===== src/rtl/mul_sign_ctrl_if.sv =====
// rtl/mul_sign_ctrl_if.sv - request, response and multiplier handshake bundle for mul_sign_ctrl
interface mul_sign_ctrl_if;
    logic        valid_i;
    logic        ready_o;
    logic [1:0]  op_i;
    logic [31:0] rs1_i;
    logic [31:0] rs2_i;
    logic        flush_i;
    logic        valid_o;
    logic        ready_i;
    logic [31:0] result_o;
    logic        err_o;
    logic [31:0] mul_a_o;
    logic [31:0] mul_b_o;
    logic        mul_start_o;
    logic [63:0] mul_product_i;
    logic        mul_done_i;

    modport slave (
        input  valid_i, op_i, rs1_i, rs2_i, flush_i, ready_i, mul_product_i, mul_done_i,
        output ready_o, valid_o, result_o, err_o, mul_a_o, mul_b_o, mul_start_o
    );

    modport master (
        output valid_i, op_i, rs1_i, rs2_i, flush_i, ready_i, mul_product_i, mul_done_i,
        input  ready_o, valid_o, result_o, err_o, mul_a_o, mul_b_o, mul_start_o
    );
endinterface


===== src/rtl/mul_sign_ctrl.sv =====
// rtl/mul_sign_ctrl.sv - RISC-V MUL/MULH* sequencer around an unsigned 4-cycle multiplier
module mul_sign_ctrl #(
    parameter int TIMEOUT = 15
) (
    input  logic          clk_i,
    input  logic          rst_i,
    mul_sign_ctrl_if.slave bus
);
    localparam int CW = $clog2(TIMEOUT + 1);

    localparam logic [1:0] S_IDLE = 2'd0;
    localparam logic [1:0] S_RUN  = 2'd1;
    localparam logic [1:0] S_FIX  = 2'd2;
    localparam logic [1:0] S_RESP = 2'd3;

    logic [1:0]  state;
    logic [CW-1:0] cnt;
    logic [1:0]  op_q;
    logic        neg_q;
    logic        a_s_q;
    logic        b_s_q;
    logic [31:0] rs1_q;
    logic [31:0] rs2_q;
    logic [63:0] raw64;

    logic        c_valid;
    logic [31:0] c_rs1;
    logic [31:0] c_rs2;
    logic        c_a_s;
    logic        c_b_s;
    logic [63:0] c_prod;

    logic        a_s_in;
    logic        b_s_in;
    logic        a_neg_in;
    logic        b_neg_in;
    logic        accept;
    logic        hit;
    logic [63:0] prod64;

    assign bus.ready_o = (state == S_IDLE);
    assign accept      = bus.valid_i && bus.ready_o;

    always_comb begin
        a_s_in   = (bus.op_i == 2'b01) || (bus.op_i == 2'b10);
        b_s_in   = (bus.op_i == 2'b01);
        a_neg_in = a_s_in & bus.rs1_i[31];
        b_neg_in = b_s_in & bus.rs2_i[31];
        // The low word is the same for any signedness, so MUL ignores the sign key
        hit = c_valid && (c_rs1 == bus.rs1_i) && (c_rs2 == bus.rs2_i) &&
              ((bus.op_i == 2'b00) || ((c_a_s == a_s_in) && (c_b_s == b_s_in)));
        prod64 = neg_q ? -raw64 : raw64;
    end

    always_ff @(posedge clk_i or posedge rst_i) begin
        if (rst_i) begin
            state           <= S_IDLE;
            cnt             <= '0;
            op_q            <= 2'b00;
            neg_q           <= 1'b0;
            a_s_q           <= 1'b0;
            b_s_q           <= 1'b0;
            rs1_q           <= '0;
            rs2_q           <= '0;
            raw64           <= '0;
            c_valid         <= 1'b0;
            c_rs1           <= '0;
            c_rs2           <= '0;
            c_a_s           <= 1'b0;
            c_b_s           <= 1'b0;
            c_prod          <= '0;
            bus.valid_o     <= 1'b0;
            bus.err_o       <= 1'b0;
            bus.result_o    <= '0;
            bus.mul_a_o     <= '0;
            bus.mul_b_o     <= '0;
            bus.mul_start_o <= 1'b0;
        end else if (bus.flush_i) begin
            state           <= S_IDLE;
            bus.mul_start_o <= 1'b0;
            bus.valid_o     <= 1'b0;
            bus.err_o       <= 1'b0;
            if (state == S_RUN) begin
                c_valid <= 1'b0;
            end
        end else begin
            case (state)
                S_IDLE: begin
                    if (accept && hit) begin
                        bus.result_o <= (bus.op_i == 2'b00) ? c_prod[31:0] : c_prod[63:32];
                        bus.valid_o  <= 1'b1;
                        bus.err_o    <= 1'b0;
                        state        <= S_RESP;
                    end else if (accept) begin
                        c_valid         <= 1'b0;
                        op_q            <= bus.op_i;
                        neg_q           <= a_neg_in ^ b_neg_in;
                        a_s_q           <= a_s_in;
                        b_s_q           <= b_s_in;
                        rs1_q           <= bus.rs1_i;
                        rs2_q           <= bus.rs2_i;
                        bus.mul_a_o     <= a_neg_in ? -bus.rs1_i : bus.rs1_i;
                        bus.mul_b_o     <= b_neg_in ? -bus.rs2_i : bus.rs2_i;
                        bus.mul_start_o <= 1'b1;
                        cnt             <= '0;
                        state           <= S_RUN;
                    end
                end
                S_RUN: begin
                    if (bus.mul_done_i) begin
                        raw64           <= bus.mul_product_i;
                        bus.mul_start_o <= 1'b0;
                        state           <= S_FIX;
                    end else if (cnt == CW'(TIMEOUT)) begin
                        bus.mul_start_o <= 1'b0;
                        bus.result_o    <= '0;
                        bus.err_o       <= 1'b1;
                        bus.valid_o     <= 1'b1;
                        state           <= S_RESP;
                    end else begin
                        cnt <= cnt + 1'b1;
                    end
                end
                S_FIX: begin
                    c_valid      <= 1'b1;
                    c_rs1        <= rs1_q;
                    c_rs2        <= rs2_q;
                    c_a_s        <= a_s_q;
                    c_b_s        <= b_s_q;
                    c_prod       <= prod64;
                    bus.result_o <= (op_q == 2'b00) ? prod64[31:0] : prod64[63:32];
                    bus.err_o    <= 1'b0;
                    bus.valid_o  <= 1'b1;
                    state        <= S_RESP;
                end
                default: begin
                    if (bus.ready_i) begin
                        bus.valid_o <= 1'b0;
                        bus.err_o   <= 1'b0;
                        state       <= S_IDLE;
                    end
                end
            endcase
        end
    end
endmodule

===== src/flat_wrapper.sv =====
// flat-port wrapper written by rule: the top's interface ports become plain ports
module mul_sign_ctrl_flat 
#(
    parameter int TIMEOUT = 15
)
  (clk_i, rst_i, bus_valid_i, bus_op_i, bus_rs1_i, bus_rs2_i, bus_flush_i, bus_ready_i, bus_mul_product_i, bus_mul_done_i, bus_ready_o, bus_valid_o, bus_result_o, bus_err_o, bus_mul_a_o, bus_mul_b_o, bus_mul_start_o);
  mul_sign_ctrl_if bus_i ();
  input  logic clk_i;
  input  logic rst_i;
  input wire logic [$bits(bus_i.valid_i)-1:0] bus_valid_i;
  input wire logic [$bits(bus_i.op_i)-1:0] bus_op_i;
  input wire logic [$bits(bus_i.rs1_i)-1:0] bus_rs1_i;
  input wire logic [$bits(bus_i.rs2_i)-1:0] bus_rs2_i;
  input wire logic [$bits(bus_i.flush_i)-1:0] bus_flush_i;
  input wire logic [$bits(bus_i.ready_i)-1:0] bus_ready_i;
  input wire logic [$bits(bus_i.mul_product_i)-1:0] bus_mul_product_i;
  input wire logic [$bits(bus_i.mul_done_i)-1:0] bus_mul_done_i;
  output wire logic [$bits(bus_i.ready_o)-1:0] bus_ready_o;
  output wire logic [$bits(bus_i.valid_o)-1:0] bus_valid_o;
  output wire logic [$bits(bus_i.result_o)-1:0] bus_result_o;
  output wire logic [$bits(bus_i.err_o)-1:0] bus_err_o;
  output wire logic [$bits(bus_i.mul_a_o)-1:0] bus_mul_a_o;
  output wire logic [$bits(bus_i.mul_b_o)-1:0] bus_mul_b_o;
  output wire logic [$bits(bus_i.mul_start_o)-1:0] bus_mul_start_o;
  assign bus_i.valid_i = bus_valid_i;
  assign bus_i.op_i = bus_op_i;
  assign bus_i.rs1_i = bus_rs1_i;
  assign bus_i.rs2_i = bus_rs2_i;
  assign bus_i.flush_i = bus_flush_i;
  assign bus_i.ready_i = bus_ready_i;
  assign bus_i.mul_product_i = bus_mul_product_i;
  assign bus_i.mul_done_i = bus_mul_done_i;
  assign bus_ready_o = bus_i.ready_o;
  assign bus_valid_o = bus_i.valid_o;
  assign bus_result_o = bus_i.result_o;
  assign bus_err_o = bus_i.err_o;
  assign bus_mul_a_o = bus_i.mul_a_o;
  assign bus_mul_b_o = bus_i.mul_b_o;
  assign bus_mul_start_o = bus_i.mul_start_o;
  mul_sign_ctrl #(.TIMEOUT(TIMEOUT)) u_core (.clk_i(clk_i), .rst_i(rst_i), .bus(bus_i));
endmodule

===== config.mk =====
export PLATFORM = asap7
export DESIGN_NAME = mul_sign_ctrl_flat
export DESIGN_NICKNAME = d
export VERILOG_FILES = /design/src/rtl/mul_sign_ctrl_if.sv /design/src/rtl/mul_sign_ctrl.sv /design/src/flat_wrapper.sv
export SDC_FILE = /design/constraint.sdc
export NUM_CORES = 1
export LEC_CHECK = 0
export ABC_AREA = 0
export BUFFER_PORTS_ARGS = -buffer_cell BUFx4_ASAP7_75t_R
export CORE_AREA = 1 1 23 23.2
export CORNER = TC
export DETAILED_ROUTE_END_ITERATION = 16
export DIE_AREA = 0 0 24 24.2
export PLACE_DENSITY = 0.95
export SYNTH_ARGS = -nofsm -noshare
export SYNTH_HDL_FRONTEND = slang
export SYNTH_SLANG_ARGS = --single-unit

===== constraint.sdc =====
# times in ps, capacitances in fF
create_clock -name clk_i -period 1974 [get_ports clk_i]
set_input_delay 296.1 -clock clk_i [delete_from_list [all_inputs] [get_ports clk_i]]
set_output_delay 296.1 -clock clk_i [all_outputs]
set_load 0.5 [all_outputs]

### Word-level counts from Yosys, hierarchy flattened

Index checks and enable logic that the tools add are counted.

* latch bits: 0
* input bits: 136
* memories: 0
* word-level logic and storage cells: 119
* register bits: 369
* output and inout bits: 100
* ROM bits: 0
* bits in writable memories: 0

* div/mod/pow operators: 0
* equal/unequal tests: 23
* magnitude comparators: 0
* bitwise operators: 5
* add/subtract/negate cells: 4
* reductions and logical operators: 25
* mux-type cells: 41
* $mul: 0
* shift operators: 0

Operators with widths (number)
* two-way mux 32 bit: 7
* case mux 32 bit (3 select lines): 1
* == test 32 bit: 2
* two-way mux 64 bit: 1
* negator 32 bit: 2
* negator 64 bit: 1
* two-way mux 1 bit: 16
* two-way mux 4 bit: 4
* AND reduction 4 bit: 4
* inequality test 3 bit, second input constant: 5
* two-way mux 2 bit: 6
* inequality test 2 bit, second input constant: 6
* nonzero test 3 bit: 3
* inequality test 4 bit, second input constant: 2
* case mux 4 bit (2 select lines): 1
* logical AND 1 bit: 6
* zero test 2 bit: 3
* case mux 1 bit (3 select lines): 2
* case mux 2 bit (3 select lines): 1
* AND reduction 3 bit: 2
* AND reduction 6 bit: 1
* AND reduction 5 bit: 1
* nonzero test 5 bit: 1
* adder 4 x 1 -> 4 bit, second input constant: 1
* other kinds (12): 19

### Depth between registers and ports, before layout

Gate-level depths: netlist (run 1).

* word-level depth: 10
* gate-level depth with buffers: 11
* depth with buffers taken out: 8

### Worst setup path before layout (run 1)

Ideal clock, no wire load.

* kind: input port to flip-flop
* from: input bus_rs2_i[1]
* to: register u_core.bus.mul_b_o[31] (netlist name)
* setup time: 24.4 ps
* setup slack: 1318.6 ps
* stages: 8
* data required time: 1949.6 ps
* path buffers: 1
* arrival: 631.0 ps
* cells stage by stage: BUFx2 > OR5x1 > OR5x1 > OR3x1 > OR4x1 > OR4x1 > OA211x2 > AOI21x1

* longest elaborated chain between the ends: 6
* elaborated cells on any way between the ends: 8
* classes of those cells: add/sub: 1; eq/ne: 1; mux: 1; bitwise: 1; reduce/logical: 4

Ends and longest elaborated chain
* start: declaration: line flat_wrapper.sv:13 `input wire logic [$bits(bus_i.rs2_i)-1:0] bus_rs2_i;`
* branches (longest 6 deep; another with negator 32 bit)

Parallel ways; which one is timed is not known.
A chain may end at the register's enable or synchronous reset.

### Worst setup path after layout (run 1)

* from: input bus_op_i[1]
* to: register u_core.bus.mul_a_o[25] (netlist name)

* longest elaborated chain between the ends: 9
* elaborated cells on any way between the ends: 14
* classes of those cells: eq/ne: 4; mux: 1; bitwise: 2; reduce/logical: 7

Ends and longest elaborated chain
* start: declaration: line flat_wrapper.sv:11 `input wire logic [$bits(bus_i.op_i)-1:0] bus_op_i;`
* == test 2 x 1 -> 1 bit or == test 2 bit (tied branches): line mul_sign_ctrl.sv:45, mul_sign_ctrl.sv:46
* logical OR 1 bit: line mul_sign_ctrl.sv:45 `a_s_in = (bus.op_i == 2'b01) || (bus.op_i == 2'b10);`
* == test 1 bit: line mul_sign_ctrl.sv:51 `((bus.op_i == 2'b00) || ((c_a_s == a_s_in) && (c_b_s == b_s_in)));`
* logical AND 1 bit: line mul_sign_ctrl.sv:51
* logical OR 1 bit: line mul_sign_ctrl.sv:51
* logical AND 1 bit: line mul_sign_ctrl.sv:50 `hit = c_valid && (c_rs1 == bus.rs1_i) && (c_rs2 == bus.rs2_i) &&`
* logical AND 1 bit: line mul_sign_ctrl.sv:89 `if (accept && hit) begin`
* inverter 1 bit (no source line)
* AND reduction 4 bit (no source line)

Parallel ways exist; a longest one is shown, timed or not.

==> reports/qor.txt, run 1 <==
run status = finished clean
fin cells = 2,800
Via density = 8.09
post-synth top area cell = DFFASRHQNx1
Slew headroom = 13.3%
Worst VDD drop = 0.00206 V
Die Wd = 24 um
most common cell in the synthesized netlist = DFFASRHQNx1
CTS tree = built
number of synthesized register bits = 367
IO buf count = 235
slowest CP cell = BUFx3
pin count of the biggest net entering global routing = 128
Iteration-0 DRC Markers = 672
CP Capture Type = register
diode count = 0
Compound-Gate Fraction of Synth Area = 21.0%
DIE HEIGHT = 24.2 um
NumNets Final = 2,760
Synth top area share = 45.0%
Finished Cell Area = 354 um^2
Worst EP required = 2045 ps
DP Cell Count = 2,763
Primary FF master, synth = DFFASRHQNx1
Core Region = 479 um^2
initial core utilization = 64.5%
Clk Latency, worst-skew pair = 95 ps
DRT antenna net count = 0
adder-cell share of the synthesized area = 0%
Synth Cell Area = 309 um^2
hold crit path type = reg2reg
cts bufs inserted = 21
Area Growth Syn to Fin = 14.4%
Worst Tran Pin Value = 277 ps
dpl hpwl = 5.31 mm
DRT Wirelength = 7.22 mm
Overflow after GRT = 0
CP peak stage delay = 99 ps
via count = 22,658
share of cells above drive strength 1 = 33.6%
TNS Setup = 0 ps
FFs w/ async S/R, synth = 100%
Setup Viol. Count Final = 0
die area = 581 um^2
buffer depth of the longest clock path = 3
post-synthesis xor/xnor area fraction = 6.27%
vias in the first global route = 20,335
CTS sink count = 367
Final Hold Fails = 0
RSZ-0062 raised after global routing = no
Clock Skew = 11.2 ps
Worst Setup Path Type = in2reg
First-pass DRT Iterations = 6
post-CTS sizing = 0
Root Buffer = BUFx8
Pleak = 245 nW
Final period util = 38.5%
critical path fanouts, max = 72
Seq/Total Area, Yosys = 45.0%
FP Rows = 81
Post-Synthesis Cells = 2,125
Synth warnings = 1
global-route wire length before repair = 11.1 mm
syn_area_per_cell = 0.146 um^2
gpl congestion = 0.634
CTS Hold Bufs = 0
drt wl/cell = 2.58 um
largest family of logic cells by synthesized area = simple AND/OR/NAND/NOR gates
Post-DP Area = 345 um^2
simple-gate share of the synthesized area = 22.5%
GRT Overall Usage = 14.7%
crit path DAT = 831 ps
H-tree depth = 1
Ports = 236
Cell variety after synth = 37
Final min period = 760 ps
fmax = 1320 MHz
top post-synthesis cells by area = DFFASRHQNx1 (45%), OA21x2 (8.4%), NAND2x1 (6.1%)
max-cap violations = 0
Synth top cells by count = DFFASRHQNx1 (367), OA21x2 (255), NAND2x1 (217), AND2x2 (158), AO21x1 (134)
Slew Viols, Final = 0
Remaining DRCs = 0
post-CTS setup repair buffer count = 0
crit path cell chain = BUFx4, XOR2x2, AND2x2, OR4x1, NOR3x1, AND4x1, OR3x1, BUFx3, OR2x2, OA21x2
clk slew on worst S/H paths = 16 ps
power per cell area = 3350 mW/mm^2
Worst setup SP type = input pin
==> routing by layer <==
layer | wire length [um] | up-vias | share of wire (%) | GRT usage [%]
M1 | - | 7861 | - | -
M2 | 2040 | 12264 | 28 | 31.8
M3 | 3830 | 2247 | 53 | 32.2
M4 | 972 | 272 | 13 | 3.45
M5 | 346 | 10 | 4.8 | 4.22
M6 | 17 | 4 | 0.24 | 0
M7 | 9 | - | 0.12 | 0.145
==> sequential cells by signal, summed over array words and instances, names as in the netlist, 2 cells and up <==
register and count:
u_core.bus.mul_b_o 32, u_core.bus.mul_a_o 32, u_core.bus.result_o 32, u_core.c_rs2 32, u_core.c_rs1 32, u_core.raw64 64, u_core.op_q 2, u_core.state 2
u_core.cnt 4, u_core.rs2_q 31, u_core.rs1_q 31, u_core.c_prod 64
==> area by class of cell <==
type / instances / area, um^2
Sequential cell: 367 / 139
Timing Repair Buffer: 250 / 25.5
Clock inverter: 6 / 0.846
Tap cell: 162 / 4.72
Inverter: 132 / 5.83
Fill cell: 2145 / 126
Tie cell: 367 / 16.1
Multi-Input combinational cell: 1485 / 154
Clock buffer: 31 / 7.73
==> worst max-delay path, delay by kind of cell <==
family                    cells  cell delay, ps
xor gates and xnor gates      1              49
and+or+nand+nor               6             260
buffers and inverters         2             141
AOI/OAI and AO/OA             1              22
==> report_power, final <==
| group | switching (mW) | total, mW | internal (mW) |
|---|---|---|---|
| clock | 0.0785 | 0.161 | 0.0830 |
| sequential | 0.103 | 0.486 | 0.383 |
| combinational | 0.236 | 0.538 | 0.302 |
==> placed cells by master, fill, tap and decap left out, types with 14 or more instances in the layout <==
cell type	n
OR3x1	67
AND4x1	38
OR2x2	24
XOR2x2	53
INVx1	130
AOI21x1	97
XNOR2x2	68
TIEHIx1	367
AO21x1	133
BUFx4	235
AO222x2	14
OR4x1	47
AND3x1	56
BUFx16f	18
NAND2x1	217
AND2x2	158
OR5x1	18
DFFASRHQNx1	367
OA21x2	255
NOR2x1	114
AND5x1	14
OAI21x1	45
==> path summary, 6_finish.rpt <==
check / start / end / slack (ps) / cells past startpoint
worst min register to register: u_core.bus.valid_o / u_core.bus.valid_o / 56 / 1
min in group asynchronous: rst_i / u_core.raw64[45] / 225 / 2
max in group asynchronous: rst_i / u_core.bus.err_o / 1335 / 5
worst max register to register: u_core.state[1] / u_core.bus.result_o[3] / 1327 / 8
worst min-delay path: u_core.bus.valid_o / u_core.bus.valid_o / 56 / 1
worst max-delay path: bus_op_i[1] / u_core.bus.mul_a_o[25] / 1214 / 10
==> through the flow <==
stage	setup slack, ps	power [mW]	util (%)	hold slack, ps
after global placement	1159	1.01	72.0	57.2
after CTS	1249	1.18	73.8	56.6
after floorplan	658	0.901	-	54.8
final	1214	1.19	73.8	56.2
after global routing	1226	1.22	73.8	58.8
after detailed placement	1153	1.02	72.0	57.1
==> cells by family after synthesis <==
logic type | count (synthesis)
DFF | 367
buffers and inverters | 272
AOI/OAI and AO/OA | 601
xor gates and xnor gates | 121
other | 1
and+or+nand+nor | 763
(Power assumes the default switching activity.)
==> inputs of run 2 (changes only) <==
--- a/config.mk
+++ b/config.mk
@@ -7,11 +7,11 @@
 export LEC_CHECK = 0
 export ABC_AREA = 0
 export BUFFER_PORTS_ARGS = -buffer_cell BUFx4_ASAP7_75t_R
-export CORE_AREA = 1 1 23 23.2
+export CORE_AREA = 1 1 25.1 25.3
 export CORNER = TC
 export DETAILED_ROUTE_END_ITERATION = 16
-export DIE_AREA = 0 0 24 24.2
-export PLACE_DENSITY = 0.95
+export DIE_AREA = 0 0 26.1 26.3
+export PLACE_DENSITY = 0.86
 export SYNTH_ARGS = -nofsm -noshare
 export SYNTH_HDL_FRONTEND = slang
 export SYNTH_SLANG_ARGS = --single-unit
==> constraint.sdc (replaced) <==
# times in ps, capacitances in fF
create_clock -name clk_i -period 620 [get_ports clk_i]
set_input_delay 93 -clock clk_i [delete_from_list [all_inputs] [get_ports clk_i]]
set_output_delay 93 -clock clk_i [all_outputs]
set_load 0.5 [all_outputs]
==> reports/qor.txt, run 2 (same netlist as run 1, synthesis figures left out) <==
largest registers = u_core.c_prod (64), u_core.raw64 (64)
Die Wd = 26.1 um (+8.8%)
post-CTS setup repair buffer count = 0 (unchanged)
FP Rows = 89 (+9.9%)
drt wl/cell = 2.57 um (-0.15%)
buffer depth of the longest clock path = 3 (unchanged)
Clk Latency, worst-skew pair = 96 ps (about the same)
Multi-input gate area = 154 um^2 (unchanged)
TNS Setup = 0 ps (unchanged)
DP Cell Count = 2,792 (+1.0%)
crit path DAT = 609 ps (-222 ps)
via count = 22,356 (-1.3%)
CTS sink count = 367 (unchanged)
initial core utilization = 53.6% (-11 points)
Area Growth Syn to Fin = 15.0%
Worst Setup EP = u_core.bus.mul_a_o[29]
run status = finished clean
cell mode on critical path = OR4x1
fin cells = 2,828 (+1.0%)
DRT Wirelength = 7.28 mm (+0.84%)
Slew Viols, Final = 0 (unchanged)
Ports = 236 (unchanged)
crit path launch = u_core.state[0]
post-CTS sizing = 0 (unchanged)
most frequent cells in the layout = DFFASRHQNx1 (367), TIEHIx1 (367), OA21x2 (255)
Reg2Reg Depth = 9 (+1)
Remaining DRCs = 0 (unchanged)
Via density = 7.91 (-2.3%)
FF-to-FF End = u_core.bus.mul_a_o[29]
die area = 686 um^2 (+18%)
slowest CP cell = DFFASRHQNx1
gpl congestion = 0.642 (+1.3%)
hold crit path type = in2async
GRT Overall Usage = 12.5% (-2.2 points)
DRT antenna net count = 0 (unchanged)
pin count of the biggest net entering global routing = 117 (-8.6%)
Worst Tran Pin Value = 297 ps (+19.4 ps)
diode count = 0 (unchanged)
Worst setup SP type = register
Final period util = 86.8%
critical path fanouts, max = 50 (-31%)
CP Capture Type = register
max-cap violations = 0 (unchanged)
CP peak stage delay = 110 ps (+12 ps)
vias in the first global route = 20,345 (+0.049%)
RSZ-0062 raised after global routing = no
Final Hold Fails = 0 (unchanged)
clk slew on worst S/H paths = 26 ps (+10 ps)
sequential cell area = 139 um^2 (unchanged)
First-pass DRT Iterations = 4 (-2)
Slew headroom = 7.27% (-6.0 points)
dpl hpwl = 5.44 mm (+2.4%)
fmax = 1860 MHz
Worst VDD drop = 0.00423 V (+100%)
power per cell area = 10,500 mW/mm^2 (+210%)
FILL cells = 2,752 (+28%)
global-route wire length before repair = 11.1 mm (about the same)
crit path cell chain = INVx2, OR5x1, OR4x1, OR4x1, OA31x2, AND3x1, BUFx6f, NAND2x1, OA21x2
RR Startpoint = u_core.state[0]
Root Buffer = BUFx8
DIE HEIGHT = 26.3 um (+8.7%)
R2R setup slack = 82 ps (-1246 ps)
NumNets Final = 2,773 (+0.47%)
Core Region = 577 um^2 (+20%)
Overflow after GRT = 0 (unchanged)
Pleak = 248 nW (+1.2%)
share of cells above drive strength 1 = 33.9% (+0.30 points)
Iteration-0 DRC Markers = 695 (+3.4%)
CTS tree = built
Clock Skew = 11.7 ps (+0.506 ps)
Final min period = 538 ps
CTS Hold Bufs = 0 (unchanged)
IO buf count = 235 (unchanged)
H-tree depth = 1 (unchanged)
Worst Setup Path Type = reg2reg
cts bufs inserted = 21 (unchanged)
Setup Viol. Count Final = 0 (unchanged)
Worst EP required = 691 ps (-1354 ps)
==> run 2: cell types whose count changed in the layout (fill, tap and decap cells not counted), sizes merged <==
| cell | delta |
|---|---|
| BUF | +6 |
| CKINVDC | +1 |
| INV | +5 |
==> run 2: how the worst min path moves through the flow <==
stage	start	endpoint	slack, ps	depth (start not counted)
final	rst_i	u_core.raw64[28]	12	2
after CTS	rst_i	u_core.raw64[28]	16	2
after global routing	rst_i	u_core.raw64[28]	11	2
after detailed placement	u_core.bus.err_o	u_core.bus.err_o	57	1
after floorplan	u_core.bus.err_o	u_core.bus.err_o	55	1
after global placement	u_core.bus.err_o	u_core.bus.err_o	57	1
==> run 2: report_power, final <==
group	internal (mW)	switching (mW)
sequential	1.22	0.327
combinational	0.961	0.738
clock	0.243	0.257
==> run 2: critical path: cells and delay by family, from the launching register on <==
| kind | cells | cell delay [ps] |
|---|---|---|
| DFF | 1 | 110 |
| and+or+nand+nor | 5 | 213 |
| AOI/OAI and AO/OA | 2 | 64 |
| buffers and inverters | 2 | 84 |
==> run 2: metal layers <==
layer  routed length, um  global-route usage [%]
M4                   909                    3.18
M5                   317                    3.30
M7                     0                       0
M3                  3880                    27.4
M6                     3                       0
M2                  2180                    26.7
==> run 2: area by class of cell <==
type / count / share of cell area, %
Tie cell: 367 / 4.51
Clock buffer: 24 / 1.93
Timing Repair Buffer: 263 / 7.64
Inverter: 132 / 1.66
Tap cell: 178 / 1.46
Clock inverter: 12 / 0.434
Sequential cell: 367 / 39.1
Multi-Input combinational cell: 1485 / 43.3
==> run 2: through the flow <==
| stage | setup WS [ps] | hold slack, ps | total power, mW | instance area (um^2) | utilization, % |
|---|---|---|---|---|---|
| detailed placement | 117 | 57.2 | 3.24 | 347 | 60.2 |
| floorplan | 24.6 | 54.8 | 2.86 | 325 | - |
| CTS | 115 | 15.6 | 3.74 | 356 | 61.6 |
| global route | 77.1 | 11.0 | 3.85 | 356 | 61.6 |
| finish | 81.7 | 11.9 | 3.74 | 356 | 61.6 |
| global placement | 117 | 56.9 | 3.21 | 347 | 60.2 |
==> inputs of run 3 (changes only) <==
--- a/config.mk
+++ b/config.mk
@@ -11,7 +11,9 @@
 export CORNER = TC
 export DETAILED_ROUTE_END_ITERATION = 16
 export DIE_AREA = 0 0 26.1 26.3
+export HOLD_SLACK_MARGIN = 15.0
 export PLACE_DENSITY = 0.86
+export SKIP_CTS_REPAIR_TIMING = 1
 export SYNTH_ARGS = -nofsm -noshare
 export SYNTH_HDL_FRONTEND = slang
 export SYNTH_SLANG_ARGS = --single-unit
==> reports/qor.txt, run 3 (same netlist as run 1, synthesis figures left out) <==
Setup Viol. Count Final = 0 (unchanged)
Hold Slack = 27.7 ps (+15.8 ps)
drt wl/cell = 2.58 um (+0.23%)
CTS sink count = 367 (unchanged)
Final Total Pwr = 3.75 mW (about the same)
RR Startpoint = u_core.state[0]
Area Growth Syn to Fin = 15.1% (about the same)
buffer depth of the longest clock path = 3 (unchanged)
most frequent cells in the layout = DFFASRHQNx1 (367), TIEHIx1 (367), OA21x2 (255)
gpl congestion = 0.642 (unchanged)
Sw Ratio = 35.3% (about the same)
First-pass DRT Iterations = 4 (unchanged)
Finished Cell Area = 356 um^2 (about the same)
DRT antenna net count = 0 (unchanged)
DRT Wirelength = 7.30 mm (+0.30%)
Worst Setup Path Type = reg2reg
Worst EP required = 691 ps (about the same)
vias in the first global route = 20,345 (unchanged)
Post-DP Area = 347 um^2 (unchanged)
Die Wd = 26.1 um (unchanged)
Worst Tran Pin Value = 236 ps (-60.9 ps)
H-tree depth = 1 (unchanged)
crit path cell chain = INVx2, OR5x1, OR4x1, OR4x1, OA31x2, AND3x1, BUFx6f, NAND2x1, OA21x2
Slew Viols, Final = 0 (unchanged)
Final Hold Fails = 0 (unchanged)
Comb pwr share = 45.4% (about the same)
Finished Core Util = 61.6% (about the same)
DIE HEIGHT = 26.3 um (unchanged)
run status = finished clean
share of cells above drive strength 1 = 33.9% (+0.050 points)
Final min period = 537 ps (-1.02 ps)
CTS tree = built
Iteration-0 DRC Markers = 701 (+0.86%)
R2R setup slack = 83 ps (about the same)
TNS Setup = 0 ps (unchanged)
Final period util = 86.7% (-0.16 points)
initial core utilization = 53.6% (unchanged)
FP Rows = 89 (unchanged)
hold path start = bus_mul_product_i[10]
die area = 686 um^2 (unchanged)
dpl hpwl = 5.44 mm (unchanged)
RSZ-0062 raised after global routing = no
clk slew on worst S/H paths = 27 ps (about the same)
Seq pwr share = 41.2% (about the same)
CP peak stage delay = 110 ps (about the same)
Ports = 236 (unchanged)
FILL cells = 2,749 (-0.11%)
Root Buffer = BUFx8
CP Capture Type = register
hold crit path type = in2reg
Core Region = 577 um^2 (unchanged)
clock share of power = 13.4% (about the same)
critical path fanouts, max = 53 (+6.0%)
Reg2Reg Depth = 9 (unchanged)
slowest CP cell = DFFASRHQNx1
Psw = 1.32 mW (about the same)
FF-to-FF End = u_core.bus.mul_b_o[2]
via count = 22,519 (+0.73%)
hold path depth = 2
P_int = 2.42 mW (about the same)
Clk Latency, worst-skew pair = 96 ps (about the same)
Remaining DRCs = 0 (unchanged)
Hold EP = u_core.raw64[10]
max-cap violations = 0 (unchanged)
pin count of the biggest net entering global routing = 117 (unchanged)
crit path DAT = 608 ps (about the same)
cell mode on critical path = OR4x1
Overflow after GRT = 0 (unchanged)
Slew headroom = 26.3% (+19 points)
NumNets Final = 2,775 (+0.072%)
Via density = 7.96 (+0.66%)
fmax = 1860 MHz (+0.19%)
global-route wire length before repair = 11.1 mm (unchanged)
IO buf count = 235 (unchanged)
Clock Skew = 10.9 ps (-0.753 ps)
Pleak = 249 nW (about the same)
Worst setup SP type = register
diode count = 0 (unchanged)
cts bufs inserted = 21 (unchanged)
Worst VDD drop = 0.00422 V (-0.19%)
largest registers = u_core.c_prod (64), u_core.raw64 (64)
GRT Overall Usage = 12.5% (unchanged)
power per cell area = 10,500 mW/mm^2 (about the same)
-- run 3: changes by cell type in the layout (fill, tap and decap cells not counted) --
| cell | previous run | this run |
|---|---|---|
| BUFx2 | 0 | 2 |
-- run 3: worst max path at each step --
stage	to	cells past startpoint	from
after floorplan	u_core.a_s_q	1	rst_i
after detailed placement	u_core.bus.mul_a_o[30]	10	bus_rs1_i[21]
final	u_core.bus.mul_b_o[2]	9	u_core.state[0]
after global routing	u_core.bus.mul_b_o[8]	9	u_core.state[0]
after CTS	u_core.bus.mul_a_o[29]	9	u_core.state[0]
after global placement	u_core.bus.mul_a_o[30]	10	bus_rs1_i[21]
-- run 3: critical path: cells and delay by family (launching register included) --
family / cells / cell delay (ps)
flops: 1 / 110
buf+inv: 2 / 85
compound gates: 2 / 64
simple gates: 5 / 212
-- run 3: cell type report --
type / instances / area [um^2] / share of cell area (%)
well taps: 178 / 5.19 / 1.46
multi-input cells: 1485 / 154 / 43.3
repair buffers: 265 / 27.3 / 7.68
flip-flops and latches: 367 / 139 / 39.1
clock buffers: 24 / 6.85 / 1.93
clock inverters: 12 / 1.55 / 0.434
tie cells: 367 / 16.1 / 4.51
inverters: 132 / 5.89 / 1.65
-- run 3: metal layers --
| metal | track usage [%] | vias to the layer above | wire length (um) |
|---|---|---|---|
| M1 | - | 7890 | - |
| M3 | 27.4 | 1931 | 3880 |
| M6 | 0 | 0 | 4 |
| M7 | 0 | - | 0 |
| M4 | 3.18 | 277 | 921 |
| M5 | 3.30 | 6 | 322 |
| M2 | 26.7 | 12415 | 2170 |
-- run 3: metrics by stage --
step                cells  setup WS [ps]
floorplan            2491           24.6
global placement     2792            117
detailed placement   2792            117
CTS                  2828            115
global route         2830           77.1
finish               2830           82.7
-- run 3: power by group through the flow --
stage / registers, mW / clock network, mW / logic (mW)
final: 1.54 / 0.501 / 1.70
after global routing: 1.56 / 0.522 / 1.77
after global placement: 1.55 / 0 / 1.66
after CTS: 1.54 / 0.502 / 1.69
after floorplan: 1.50 / 0 / 1.36
after detailed placement: 1.56 / 0 / 1.69
